`src/rtl/trng_key_fifo.sv`:
```
// Health-checked key buffer behind the TRNG core: captures core words with a
// one-cycle ack, runs a repetition-count test, and queues passing words.
module trng_key_fifo #(
    parameter int unsigned DEPTH      = 4,
    parameter int unsigned WIDTH      = 32,
    parameter int unsigned RCT_CUTOFF = 2
) (
    input  logic                     clk_i,
    input  logic                     rst_i,
    input  logic                     enable_i,
    input  logic                     clear_i,
    input  logic                     key_ready_i,
    input  logic [WIDTH-1:0]         key_i,
    output logic                     ack_read_o,
    input  logic                     rd_req_i,
    output logic [WIDTH-1:0]         rd_data_o,
    output logic                     rd_valid_o,
    output logic [$clog2(DEPTH):0]   level_o,
    input  logic [$clog2(DEPTH):0]   threshold_i,
    output logic                     rct_fail_o,
    output logic                     intr_o
);

    localparam int unsigned AW = $clog2(DEPTH);
    localparam int unsigned LW = AW + 1;
    localparam int unsigned RW = $clog2(RCT_CUTOFF) + 1;

    typedef enum logic {
        ST_IDLE,
        ST_ACK_WAIT
    } state_e;

    state_e            state_q, state_d;
    logic              ack_q, ack_d;
    logic [AW-1:0]     wr_ptr_q, wr_ptr_d;
    logic [AW-1:0]     rd_ptr_q, rd_ptr_d;
    logic [LW-1:0]     level_q, level_d;
    logic              rct_fail_q, rct_fail_d;
    logic              intr_q, intr_d;
    logic [WIDTH-1:0]  last_word_q, last_word_d;
    logic              last_valid_q, last_valid_d;
    logic [RW-1:0]     rep_cnt_q, rep_cnt_d;
    logic [WIDTH-1:0]  mem_q [DEPTH];

    logic              full, empty, capture, match, fail_hit, push, pop;
    logic [RW-1:0]     rep_inc;

    // Full/empty come from the registered level, so a same-cycle pop never unblocks a capture.
    always_comb begin
        full     = (level_q == LW'(DEPTH));
        empty    = (level_q == '0);
        capture  = (state_q == ST_IDLE) && enable_i && key_ready_i && !full
                   && !rct_fail_q && !clear_i;
        match    = last_valid_q && (key_i == last_word_q);
        rep_inc  = (rep_cnt_q == '1) ? rep_cnt_q : rep_cnt_q + RW'(1);
        fail_hit = capture && match && (rep_inc >= RW'(RCT_CUTOFF));
        push     = capture && !fail_hit;
        pop      = rd_req_i && !empty && !clear_i;
    end

    always_comb begin
        state_d      = state_q;
        ack_d        = 1'b0;
        wr_ptr_d     = wr_ptr_q;
        rd_ptr_d     = rd_ptr_q;
        level_d      = level_q;
        rct_fail_d   = rct_fail_q;
        last_word_d  = last_word_q;
        last_valid_d = last_valid_q;
        rep_cnt_d    = rep_cnt_q;
        intr_d       = 1'b0;

        unique case (state_q)
            ST_IDLE: begin
                if (capture) begin
                    state_d = ST_ACK_WAIT;
                    ack_d   = 1'b1;
                end
            end
            ST_ACK_WAIT: begin
                if (!key_ready_i) begin
                    state_d = ST_IDLE;
                end
            end
            default: state_d = ST_IDLE;
        endcase

        if (capture) begin
            last_word_d  = key_i;
            last_valid_d = 1'b1;
            rep_cnt_d    = match ? rep_inc : RW'(1);
            if (fail_hit) begin
                rct_fail_d = 1'b1;
            end
        end

        if (push) begin
            wr_ptr_d = wr_ptr_q + AW'(1);
        end
        if (pop) begin
            rd_ptr_d = rd_ptr_q + AW'(1);
        end
        level_d = level_q + LW'(push) - LW'(pop);

        // Flush wins over any same-cycle push/pop; the FSM keeps its own state.
        if (clear_i) begin
            wr_ptr_d     = '0;
            rd_ptr_d     = '0;
            level_d      = '0;
            rct_fail_d   = 1'b0;
            last_valid_d = 1'b0;
            rep_cnt_d    = '0;
        end

        intr_d = rct_fail_d || ((threshold_i != '0) && (level_d >= threshold_i));
    end

    always_ff @(posedge clk_i) begin
        if (rst_i) begin
            state_q      <= ST_IDLE;
            ack_q        <= 1'b0;
            wr_ptr_q     <= '0;
            rd_ptr_q     <= '0;
            level_q      <= '0;
            rct_fail_q   <= 1'b0;
            intr_q       <= 1'b0;
            last_word_q  <= '0;
            last_valid_q <= 1'b0;
            rep_cnt_q    <= '0;
        end else begin
            state_q      <= state_d;
            ack_q        <= ack_d;
            wr_ptr_q     <= wr_ptr_d;
            rd_ptr_q     <= rd_ptr_d;
            level_q      <= level_d;
            rct_fail_q   <= rct_fail_d;
            intr_q       <= intr_d;
            last_word_q  <= last_word_d;
            last_valid_q <= last_valid_d;
            rep_cnt_q    <= rep_cnt_d;
        end
    end

    // Storage is deliberately not reset.
    always_ff @(posedge clk_i) begin
        if (push) begin
            mem_q[wr_ptr_q] <= key_i;
        end
    end

    assign ack_read_o = ack_q;
    assign level_o    = level_q;
    assign rct_fail_o = rct_fail_q;
    assign intr_o     = intr_q;
    assign rd_valid_o = !empty;
    assign rd_data_o  = empty ? '0 : mem_q[rd_ptr_q];

endmodule
```
`config.mk`:
```
export PLATFORM = asap7
export DESIGN_NAME = trng_key_fifo
export DESIGN_NICKNAME = d
export VERILOG_FILES = /design/src/rtl/trng_key_fifo.sv
export SDC_FILE = /design/constraint.sdc
export NUM_CORES = 1
export LEC_CHECK = 0
export BUFFER_PORTS_ARGS = -buffer_cell BUFx4_ASAP7_75t_R
export CELL_PAD_IN_SITES_DETAIL_PLACEMENT = 2
export CELL_PAD_IN_SITES_GLOBAL_PLACEMENT = 2
export CORE_MARGIN = 2.5
export CORE_UTILIZATION = 25
export CORNER = BC
export CTS_CLUSTER_DIAMETER = 40
export DETAILED_ROUTE_END_ITERATION = 7
export GPL_ROUTABILITY_DRIVEN = 0
export PLACE_DENSITY = 0.67
export SYNTH_ARGS = -nofsm -noshare
export SYNTH_HDL_FRONTEND = slang
export SYNTH_SLANG_ARGS = --single-unit
```
`constraint.sdc`:
```
# times in ps, capacitances in fF
create_clock -name clk_i -period 400 [get_ports clk_i]
set_input_delay 0 -clock clk_i [delete_from_list [all_inputs] [get_ports clk_i]]
set_output_delay 0 -clock clk_i [all_outputs]
set_load 2 [all_outputs]
```
==> results_dict.tcl, run 1 <==
set metrics [dict create \
    critPathSlowestCell "FAx1" \
    synth_most_common_cell "DFFHQNx1" \
    fin_area_um2 151 \
    outcome "finished clean" \
    synth_common_cells "DFFHQNx1 (176), OA21x2 (137), INVx1 (111), NAND2x1 (110), OA211x2 (99)" \
    crit_chain "XOR2x2, AND4x1, AND5x2, NAND3x1, OA21x2, OR2x2, AOI21x1, FAx1, OR2x2, OA22x2, AOI21x1, AO21x1, AO21x1, BUFx2, BUFx2" \
    r2r_cells 15 \
    post-dp-hpwl_mm 2.12 \
    ant_nets 0 \
    worstMarginPinSlew_ps 225 \
    fillers 2621 \
    slowest_delay_ps 61 \
    remaining_drc_errors 0 \
    cts_sinks 176 \
    ff2ff_setup_slack_ps 25 \
    ys_ff_latch 176 \
    drive_gt1_share_pct 48.6 \
    route.m3.wl_mm 1.73 \
    timing.rr.end "intr_o" \
    worst_clock_skew_ps 6.27 \
    antenna_cells 0 \
    leakagePower_nw 106 \
    critPathArrivalTime_ps 428 \
    cts_made_buffers 17 \
    cp-start-kind "flip-flop" \
    drt_iter0_markers 201 \
    finalHoldViolations 0 \
    max_slew_margin_pct 29.6 \
    criticalPathCategory "flip-flop to flip-flop" \
    synth_area_leaders "DFFHQNx1 (41%), OA21x2 (11%), OA211x2 (9.3%)" \
    synthArstFlopShare_pct 0 \
    cts_resized 0 \
    wl_m2_mm 1.54 \
    critPathBufInv 2 \
    placed_area_um2 132 \
    peakVddDrop_v 0.00430 \
    maxCapViolCount 0 \
    top_layer_used "M5" \
    synth_top_area_share_pct 41.4 \
    required_ps 453 \
    die_x_um 27.3 \
    clkTransAtPathRegs_ps 15 \
    core_um2 485 \
    worstHoldPathCells 5 \
    yosys_warnings 1 \
    h-tree-depth 4 \
    ys_types 34 \
    drv_slew 0 \
    yosys.area.top_type "DFFHQNx1" \
    synthFlopType "DFFHQNx1" \
    setup_viol 0 \
    critical-path-top-delay-family "simple AND/OR/NAND/NOR gates" \
    synth_area_um2 124 \
    hold_start "rd_req_i" \
    cts_tree "done" \
    grtUsageTotal_pct 5.84 \
    initial_core_util_pct 25.5 \
    drtPass1Iterations 4 \
    fin_crit_sh_pct 93.8 \
    via_per_inst 7.17 \
    setup_tns_ps 0 \
    period_needed_ps 375 \
    dr_wl_m4_um 225 \
    yosysSeqAreaShare_pct 41.4 \
    clockBufferDepth 2 \
    endpoint_kind "flip-flop" \
    wirelength_mm 3.59 \
    placed_cells 1137 \
    routed-via-count 9430 \
    syn_nets 998 \
    fmax_mhz 2660 \
    portBuffers 79 \
    cp_max_fo 4 \
    fin_cells 1315 \
    syn_avg_cell_area_um2 0.130 \
    grt_overflow 0 \
    rsz0062_at_grt "no" \
    grt_max_degree 67 \
    die_h_um 27.3 \
    grt_pass1_vias 9135 \
    grt_pass1_wl_mm 5.31 \
    cts-root-buf "BUFx8" \
    dieArea_um2 744 \
    finish.net_count 1182 \
    placementRows 81 \
    wl_per_cell_um 2.73 \
    p_per_area_nw_per_um2 12400 \
    io_pins 80 \
    area_growth_syn_to_layout_pct 21.5 \
    min-delay-path-class "input pin to flip-flop" \
    syn-instance-count 956 \
    clkLatencyLatePin_ps 62 \
    r2r_start "last_word_q[14]" \
]
[flip-flops by register name, indices dropped and copies added, names as in the netlist, 2 cells and up, named ones only]
register	count
last_word_q	32
level_o	3
mem_q	128
rd_ptr_q	2
rep_cnt_q	2
wr_ptr_q	2
[cell families (layout without fill, tap and decap cells)]
group,after synthesis,in the layout,synth area share (%)
AOI/OAI and AO/OA,356,356,30.8
and+or+nand+nor,211,211,15.4
buffers and inverters,188,385,9.11
DFF,176,176,41.4
xor gates and xnor gates,24,24,3.10
adders and majority gates,1,1,0.165
[power by group]
group / internal, mW / switching (mW)
sequential: 0.740 / 0.0380
clock: 0.536 / 0.293
combinational: 0.161 / 0.102
[repair_timing]
action | 4_1_cts | 5_1_grt
hold buffers | 146 | 0
endpoints found under the hold margin | 176 | 0
setup buffers | 0 | 0
[routing by layer]
metal / track usage (%) / up-vias
M6: 0 / 0
M5: 1.48 / 0
M4: 1.85 / 65
M2: 13.1 / 5415
M3: 11.9 / 324
M7: 0 / -
M1: - / 3626
[placed cells by master (no fill, tap or decap), types with 3 or more instances in the layout]
| master | instances |
|---|---|
| DFFHQNx1 | 175 |
| BUFx2 | 147 |
| OA21x2 | 137 |
| INVx1 | 110 |
| NAND2x1 | 110 |
| OA211x2 | 99 |
| BUFx4 | 79 |
| AO21x1 | 68 |
| OAI21x1 | 34 |
| OR3x1 | 34 |
| AND3x1 | 32 |
| XOR2x2 | 20 |
| BUFx16f | 16 |
| BUFx3 | 13 |
| OR2x2 | 8 |
| AND2x2 | 8 |
| AND4x1 | 7 |
| AOI21x1 | 5 |
| BUFx4f | 5 |
| NOR2x1 | 4 |
| XNOR2x2 | 4 |
| BUFx6f | 4 |
| OA22x2 | 3 |
| AND5x1 | 3 |
| INVx3 | 3 |
| BUFx12 | 3 |
[through the flow]
stage | setup WS, ps | hold WS, ps | util [%] | power, mW
finish | 24.7 | 0.0145 | 31.0 | 1.87
global route | 12.2 | 0.491 | 31.0 | 1.92
CTS | 23.2 | 0.311 | 31.0 | 1.88
detailed placement | 44.7 | 27.2 | 27.2 | 1.03
global placement | 50.6 | 27.2 | 27.2 | 1.02
floorplan | 57.5 | 5.57 | - | 0.975
[layout make-up]
class | count | area (µm²) | area share (%)
multi-input combinational | 592 | 61.4 | 40.7
sequential | 176 | 51.4 | 34.1
timing repair buffer | 242 | 20.4 | 13.6
clock buffer | 28 | 7.54 | 5.01
inverter | 111 | 4.87 | 3.23
tap | 162 | 4.72 | 3.14
clock inverter | 4 | 0.321 | 0.213
[tightest hold or removal path: cells and delay by family]
kind                   cells  cell delay (ps)
and+or+nand+nor            2               35
AOI/OAI and AO/OA          1               10
buffers and inverters      2               28
[how the worst max path moves through the flow]
stage | from | endpoint | slack [ps] | cells after the start
2_1_floorplan | last_word_q[18] | intr_o | 58 | 14
3_3_place_gp | last_word_q[18] | intr_o | 51 | 13
3_5_place_dp | last_word_q[18] | intr_o | 45 | 13
4_1_cts | last_word_q[14] | intr_o | 23 | 15
5_1_grt | last_word_q[14] | intr_o | 12 | 15
6_report | last_word_q[14] | intr_o | 25 | 15
No activity file was read; power rests on OpenSTA's default activity.
==> inputs of run 2 (changes only) <==
--- a/config.mk
+++ b/config.mk
@@ -15,6 +15,7 @@
 export DETAILED_ROUTE_END_ITERATION = 7
 export GPL_ROUTABILITY_DRIVEN = 0
 export PLACE_DENSITY = 0.67
+export RECOVER_POWER = 100
 export SYNTH_ARGS = -nofsm -noshare
 export SYNTH_HDL_FRONTEND = slang
 export SYNTH_SLANG_ARGS = --single-unit
==> constraint.sdc (replaced) <==
# times in ps, capacitances in fF
create_clock -name clk_i -period 430 [get_ports clk_i]
set_input_delay 0 -clock clk_i [delete_from_list [all_inputs] [get_ports clk_i]]
set_output_delay 0 -clock clk_i [all_outputs]
set_load 2 [all_outputs]
==> results_dict.tcl, run 2 (synthesis gave the netlist of run 1 again) <==
set metrics [dict create \
    max_slew_margin_pct 30.3 \
    critPathArrivalTime_ps 429 \
    drt_iter0_markers 157 \
    clkLatencyLatePin_ps 61 \
    cts_sinks 176 \
    wirelength_mm 3.53 \
    peakVddDrop_v 0.00440 \
    initial_core_util_pct 25.5 \
    antenna_cells 0 \
    grt_pass1_wl_mm 5.21 \
    crit_chain "XOR2x2, AND4x1, AND5x1, NAND3x1, OA21x2, OR2x2, AOI21x1, FAx1, OR2x2, OA22x2, AOI21x1, AO21x1, AO21x1, BUFx2, BUFx2" \
    critPathBufInv 2 \
    dr_wl_m4_um 197 \
    drv_slew 0 \
    grt_max_degree 67 \
    fin_util_pct 30.7 \
    period_needed_ps 380 \
    post-dp-hpwl_mm 2.11 \
    grtUsageTotal_pct 5.72 \
    area_growth_syn_to_layout_pct 20.3 \
    cts_resized 0 \
    worstHoldPathCells 5 \
    final_cell_mix "DFFHQNx1 (175), BUFx2 (158), OA21x2 (137), INVx1 (110), NAND2x1 (110)" \
    min_to "mem_q[1][24]" \
    setup_viol 0 \
    drive_gt1_share_pct 48.2 \
    grt_overflow 0 \
    fin_crit_sh_pct 88.3 \
    required_ps 480 \
    top_layer_used "M5" \
    fillers 2619 \
    largest-register "mem_q" \
    switchingPower_mw 0.389 \
    grt_pass1_vias 9112 \
    largest_reg_flops 128 \
    criticalPathCategory "flip-flop to flip-flop" \
    setup_tns_ps 0 \
    via_per_inst 7.05 \
    route.m3.wl_mm 1.71 \
    slowest_delay_ps 60 \
    die_x_um 27.3 \
    endpoint_kind "flip-flop" \
    totalPowerFinal_mw 1.68 \
    cts_tree "done" \
    cts_setup_buffers 0 \
    remaining_drc_errors 0 \
    dieArea_um2 744 \
    cp_max_fo 4 \
    mostFrequentLayoutCell "DFFHQNx1" \
    ff2ff_setup_slack_ps 50 \
    ant_nets 0 \
    p_comb_share_pct 14.3 \
    r2r_cells 15 \
    timing.rr.end "intr_o" \
    io_pins 80 \
    placementRows 81 \
    worst_clock_skew_ps 6.11 \
    die_h_um 27.3 \
    switching_share_pct 23.1 \
    leakagePower_nw 104 \
    routed-via-count 9237 \
    cp-startpoint "last_word_q[18]" \
    critical-path-top-delay-family "simple AND/OR/NAND/NOR gates" \
    cts-root-buf "BUFx8" \
    min-delay-path-class "input pin to flip-flop" \
    cp-start-kind "flip-flop" \
    finish.net_count 1181 \
    sequentialPowerShare_pct 43.0 \
    clkTransAtPathRegs_ps 11 \
    h-tree-depth 4 \
    cts_made_buffers 17 \
    r2r_start "last_word_q[18]" \
    wl_per_cell_um 2.70 \
    critPathSlowestCell "FAx1" \
    worstMarginPinSlew_ps 223 \
    fmax_mhz 2630 \
    hold_start "key_i[24]" \
    maxCapViolCount 0 \
    internal_power_mw 1.29 \
    p_per_area_nw_per_um2 11300 \
    outcome "finished clean" \
    power_frac_clock_pct 42.7 \
    portBuffers 79 \
    wl_m2_mm 1.53 \
    clockBufferDepth 2 \
    finalHoldViolations 0 \
    core_um2 485 \
    rsz0062_at_grt "no" \
    drtPass1Iterations 3 \
]
[run 2: repair_timing]
item | CTS | global route
setup endpoints to repair | 0 | 0
hold buffers | 145 | 0
endpoints found under the hold margin | 176 | 0
[run 2: metrics by stage]
stage | worst slack [ps] | cell area, µm² | std cells | hold WS, ps
final | 50.3 | 149 | 1310 | 3.44
after CTS | 52.5 | 150 | 1310 | 0.147
after detailed placement | 73.9 | 132 | 1137 | 27.3
after floorplan | 87.5 | 124 | 956 | 5.57
after global placement | 80.3 | 132 | 1137 | 27.1
after global routing | 39.4 | 149 | 1310 | 2.31
[run 2: how the worst max path moves through the flow]
| stage | endpoint | slack, ps | cells after the start |
|---|---|---|---|
| after floorplan | intr_o | 88 | 14 |
| after global placement | intr_o | 80 | 13 |
| after detailed placement | intr_o | 74 | 13 |
| after CTS | intr_o | 52 | 15 |
| after global routing | intr_o | 39 | 15 |
| final | intr_o | 50 | 15 |
[run 2: power by group through the flow]
stage	Combinational, mW	Clock (mW)	Sequential (mW)
finish	0.241	0.718	0.724
detailed placement	0.210	0	0.742
floorplan	0.168	0	0.739
CTS	0.243	0.730	0.725
global placement	0.208	0	0.742
global route	0.254	0.747	0.726
[run 2: cell type report]
class                   count  area [µm²]  share of cell area, %
inverters                 111        4.87                   3.26
repair buffers            241        20.1                   13.5
multi-input cells         592        61.1                   40.9
clock buffers              26        6.94                   4.65
flip-flops and latches    176        51.4                   34.4
well taps                 162        4.72                   3.17
clock inverters             2       0.175                  0.117
[run 2: tightest hold or removal path, cell delays in order]
cell	delay, ps
BUFx2	11
BUFx2	12
BUFx4	18
BUFx2	17
OA21x2	17
[run 2: routing by layer]
metal	vias to the layer above	GRT usage (%)
M3	262	11.8
M5	0	1.52
M2	5292	12.6
M6	0	0
M7	-	0
M1	3620	-
M4	63	1.76
==> inputs of run 3 (changes only) <==
--- a/config.mk
+++ b/config.mk
@@ -14,6 +14,7 @@
 export CTS_CLUSTER_DIAMETER = 40
 export DETAILED_ROUTE_END_ITERATION = 7
 export GPL_ROUTABILITY_DRIVEN = 0
+export GPL_TIMING_DRIVEN = 0
 export PLACE_DENSITY = 0.67
 export RECOVER_POWER = 100
 export SYNTH_ARGS = -nofsm -noshare
==> results_dict.tcl, run 3 (synthesis gave the netlist of run 1 again) <==
set metrics [dict create \
    core_um2 485 \
    io_pins 80 \
    required_ps 482 \
    ant_nets 0 \
    h-tree-depth 4 \
    fillers 2694 \
    drive_gt1_share_pct 50.7 \
    criticalPathCategory "flip-flop to flip-flop" \
    multiInputGateArea_um2 61.1 \
    endpoint_kind "flip-flop" \
    outcome "finished clean" \
    wl_m2_mm 1.72 \
    wirelength_mm 3.97 \
    use_m4_pct 1.85 \
    cts-root-buf "BUFx8" \
    route.m3.wl_mm 1.93 \
    dieArea_um2 744 \
    via_per_inst 7.20 \
    seq_area_um2 51.3 \
    busiest_layer "M2" \
    timing.hold.ws_ps 1.87 \
    area_growth_syn_to_layout_pct 25.1 \
    cts_setup_buffers 0 \
    finalHoldViolations 0 \
    grtUsageTotal_pct 6.39 \
    die_h_um 27.3 \
    placementRows 81 \
    period_needed_ps 392 \
    setup_viol 0 \
    max_slew_margin_pct 79.5 \
    grt_max_degree 17 \
    finish.net_count 1239 \
    final_cell_mix "BUFx2 (221), DFFHQNx1 (176), OA21x2 (137), INVx1 (111), NAND2x1 (110)" \
    fin_cells 1372 \
    drv_slew 0 \
    cp_max_fo 4 \
    routed-via-count 9876 \
    post-dp-hpwl_mm 2.67 \
    cts_sinks 176 \
    critPathArrivalTime_ps 444 \
    grt_pass1_wl_mm 5.74 \
    worst_slack_ps 38.0 \
    antenna_cells 0 \
    grt_pass1_vias 9457 \
    pre_cts_ws_ps 62.9 \
    leakagePower_nw 109 \
    placed_cells 1196 \
    fmax_mhz 2550 \
    min-delay-path-class "input pin to flip-flop" \
    cts_tree "done" \
    drtPass1Iterations 3 \
    maxCapViolCount 0 \
    portBuffers 78 \
    die_x_um 27.3 \
    largest_reg_flops 128 \
    largest-register "mem_q" \
    remaining_drc_errors 0 \
    rsz0062_at_grt "no" \
    clockBufferDepth 2 \
    initial_core_util_pct 25.5 \
    mostFrequentLayoutCell "BUFx2" \
    p_per_area_nw_per_um2 11600 \
    setup_tns_ps 0 \
    grtUsagem2_pct 14.5 \
    cts_made_buffers 17 \
    drt_iter0_markers 159 \
    fin_util_pct 32.0 \
    fin_crit_sh_pct 91.2 \
    worstMarginPinSlew_ps 65.5 \
    clkTransAtPathRegs_ps 13 \
    cp-start-kind "flip-flop" \
    worst_clock_skew_ps 5.49 \
    dr_wl_m4_um 245 \
    clkLatencyLatePin_ps 62 \
    wl_per_cell_um 2.90 \
    peakVddDrop_v 0.00416 \
    grt_overflow 0 \
    grt_util_m3_pct 13.2 \
]
-- run 3: area by class of cell --
cell class | instances | share of cell area (%)
Buffer | 77 | 3.62
Clock buffer | 24 | 4.92
Clock inverter | 8 | 0.930
Inverter | 111 | 3.13
Multi-Input combinational cell | 592 | 39.4
Sequential cell | 176 | 33.1
Tap cell | 162 | 3.05
Timing Repair Buffer | 222 | 11.9
-- run 3: path summary, 6_finish.rpt --
kind / startpoint / to / slack (ps) / depth (start not counted)
hold reg to reg: rep_cnt_q[0] / rep_cnt_q[0] / 44 / 1
hold / removal: key_i[6] / mem_q[2][6] / 2 / 5
setup reg to reg: last_word_q[14] / intr_o / 38 / 16
setup / recovery: last_word_q[14] / intr_o / 38 / 16
-- run 3: repair_timing --
action,in CTS,in global routing
resized for setup,0,0
hold buffers,144,0
endpoints found under the setup margin,0,0
hold endpoints to repair,175,0
-- run 3: layer usage --
| metal | vias up | part of all wire, % |
|---|---|---|
| M7 | - | 0 |
| M6 | 0 | 0 |
| M5 | 0 | 2.2 |
| M4 | 68 | 6.2 |
| M3 | 344 | 48 |
| M2 | 5724 | 43 |
| M1 | 3740 | - |
-- run 3: through the flow --
| stage | total power, mW | area, µm² |
|---|---|---|
| 3_3_place_gp | 0.957 | 137 |
| 4_1_cts | 1.81 | 156 |
| 3_5_place_dp | 0.959 | 137 |
| 5_1_grt | 1.84 | 155 |
| 2_1_floorplan | 0.907 | 124 |
| 6_report | 1.80 | 155 |
-- run 3: power breakdown --
part | leakage, nW | switching, mW | internal, mW | total [mW]
Combinational | 73.3 | 0.0963 | 0.150 | 0.246
Sequential | 27.5 | 0.0357 | 0.688 | 0.724
Clock | 8.40 | 0.299 | 0.530 | 0.828
-- run 3: critical path, cell delays in order (launching register included) --
cell,delay (ps)
DFFHQNx1,43
XOR2x2,28
AND4x1,24
AND5x1,35
NAND3x1,14
OA21x2,24
OR2x2,18
BUFx2,17
AOI21x1,11
FAx1,60
OR2x2,29
OA22x2,20
AOI21x1,8
AO21x1,12
AO21x1,11
BUFx2,12
BUFx2,12
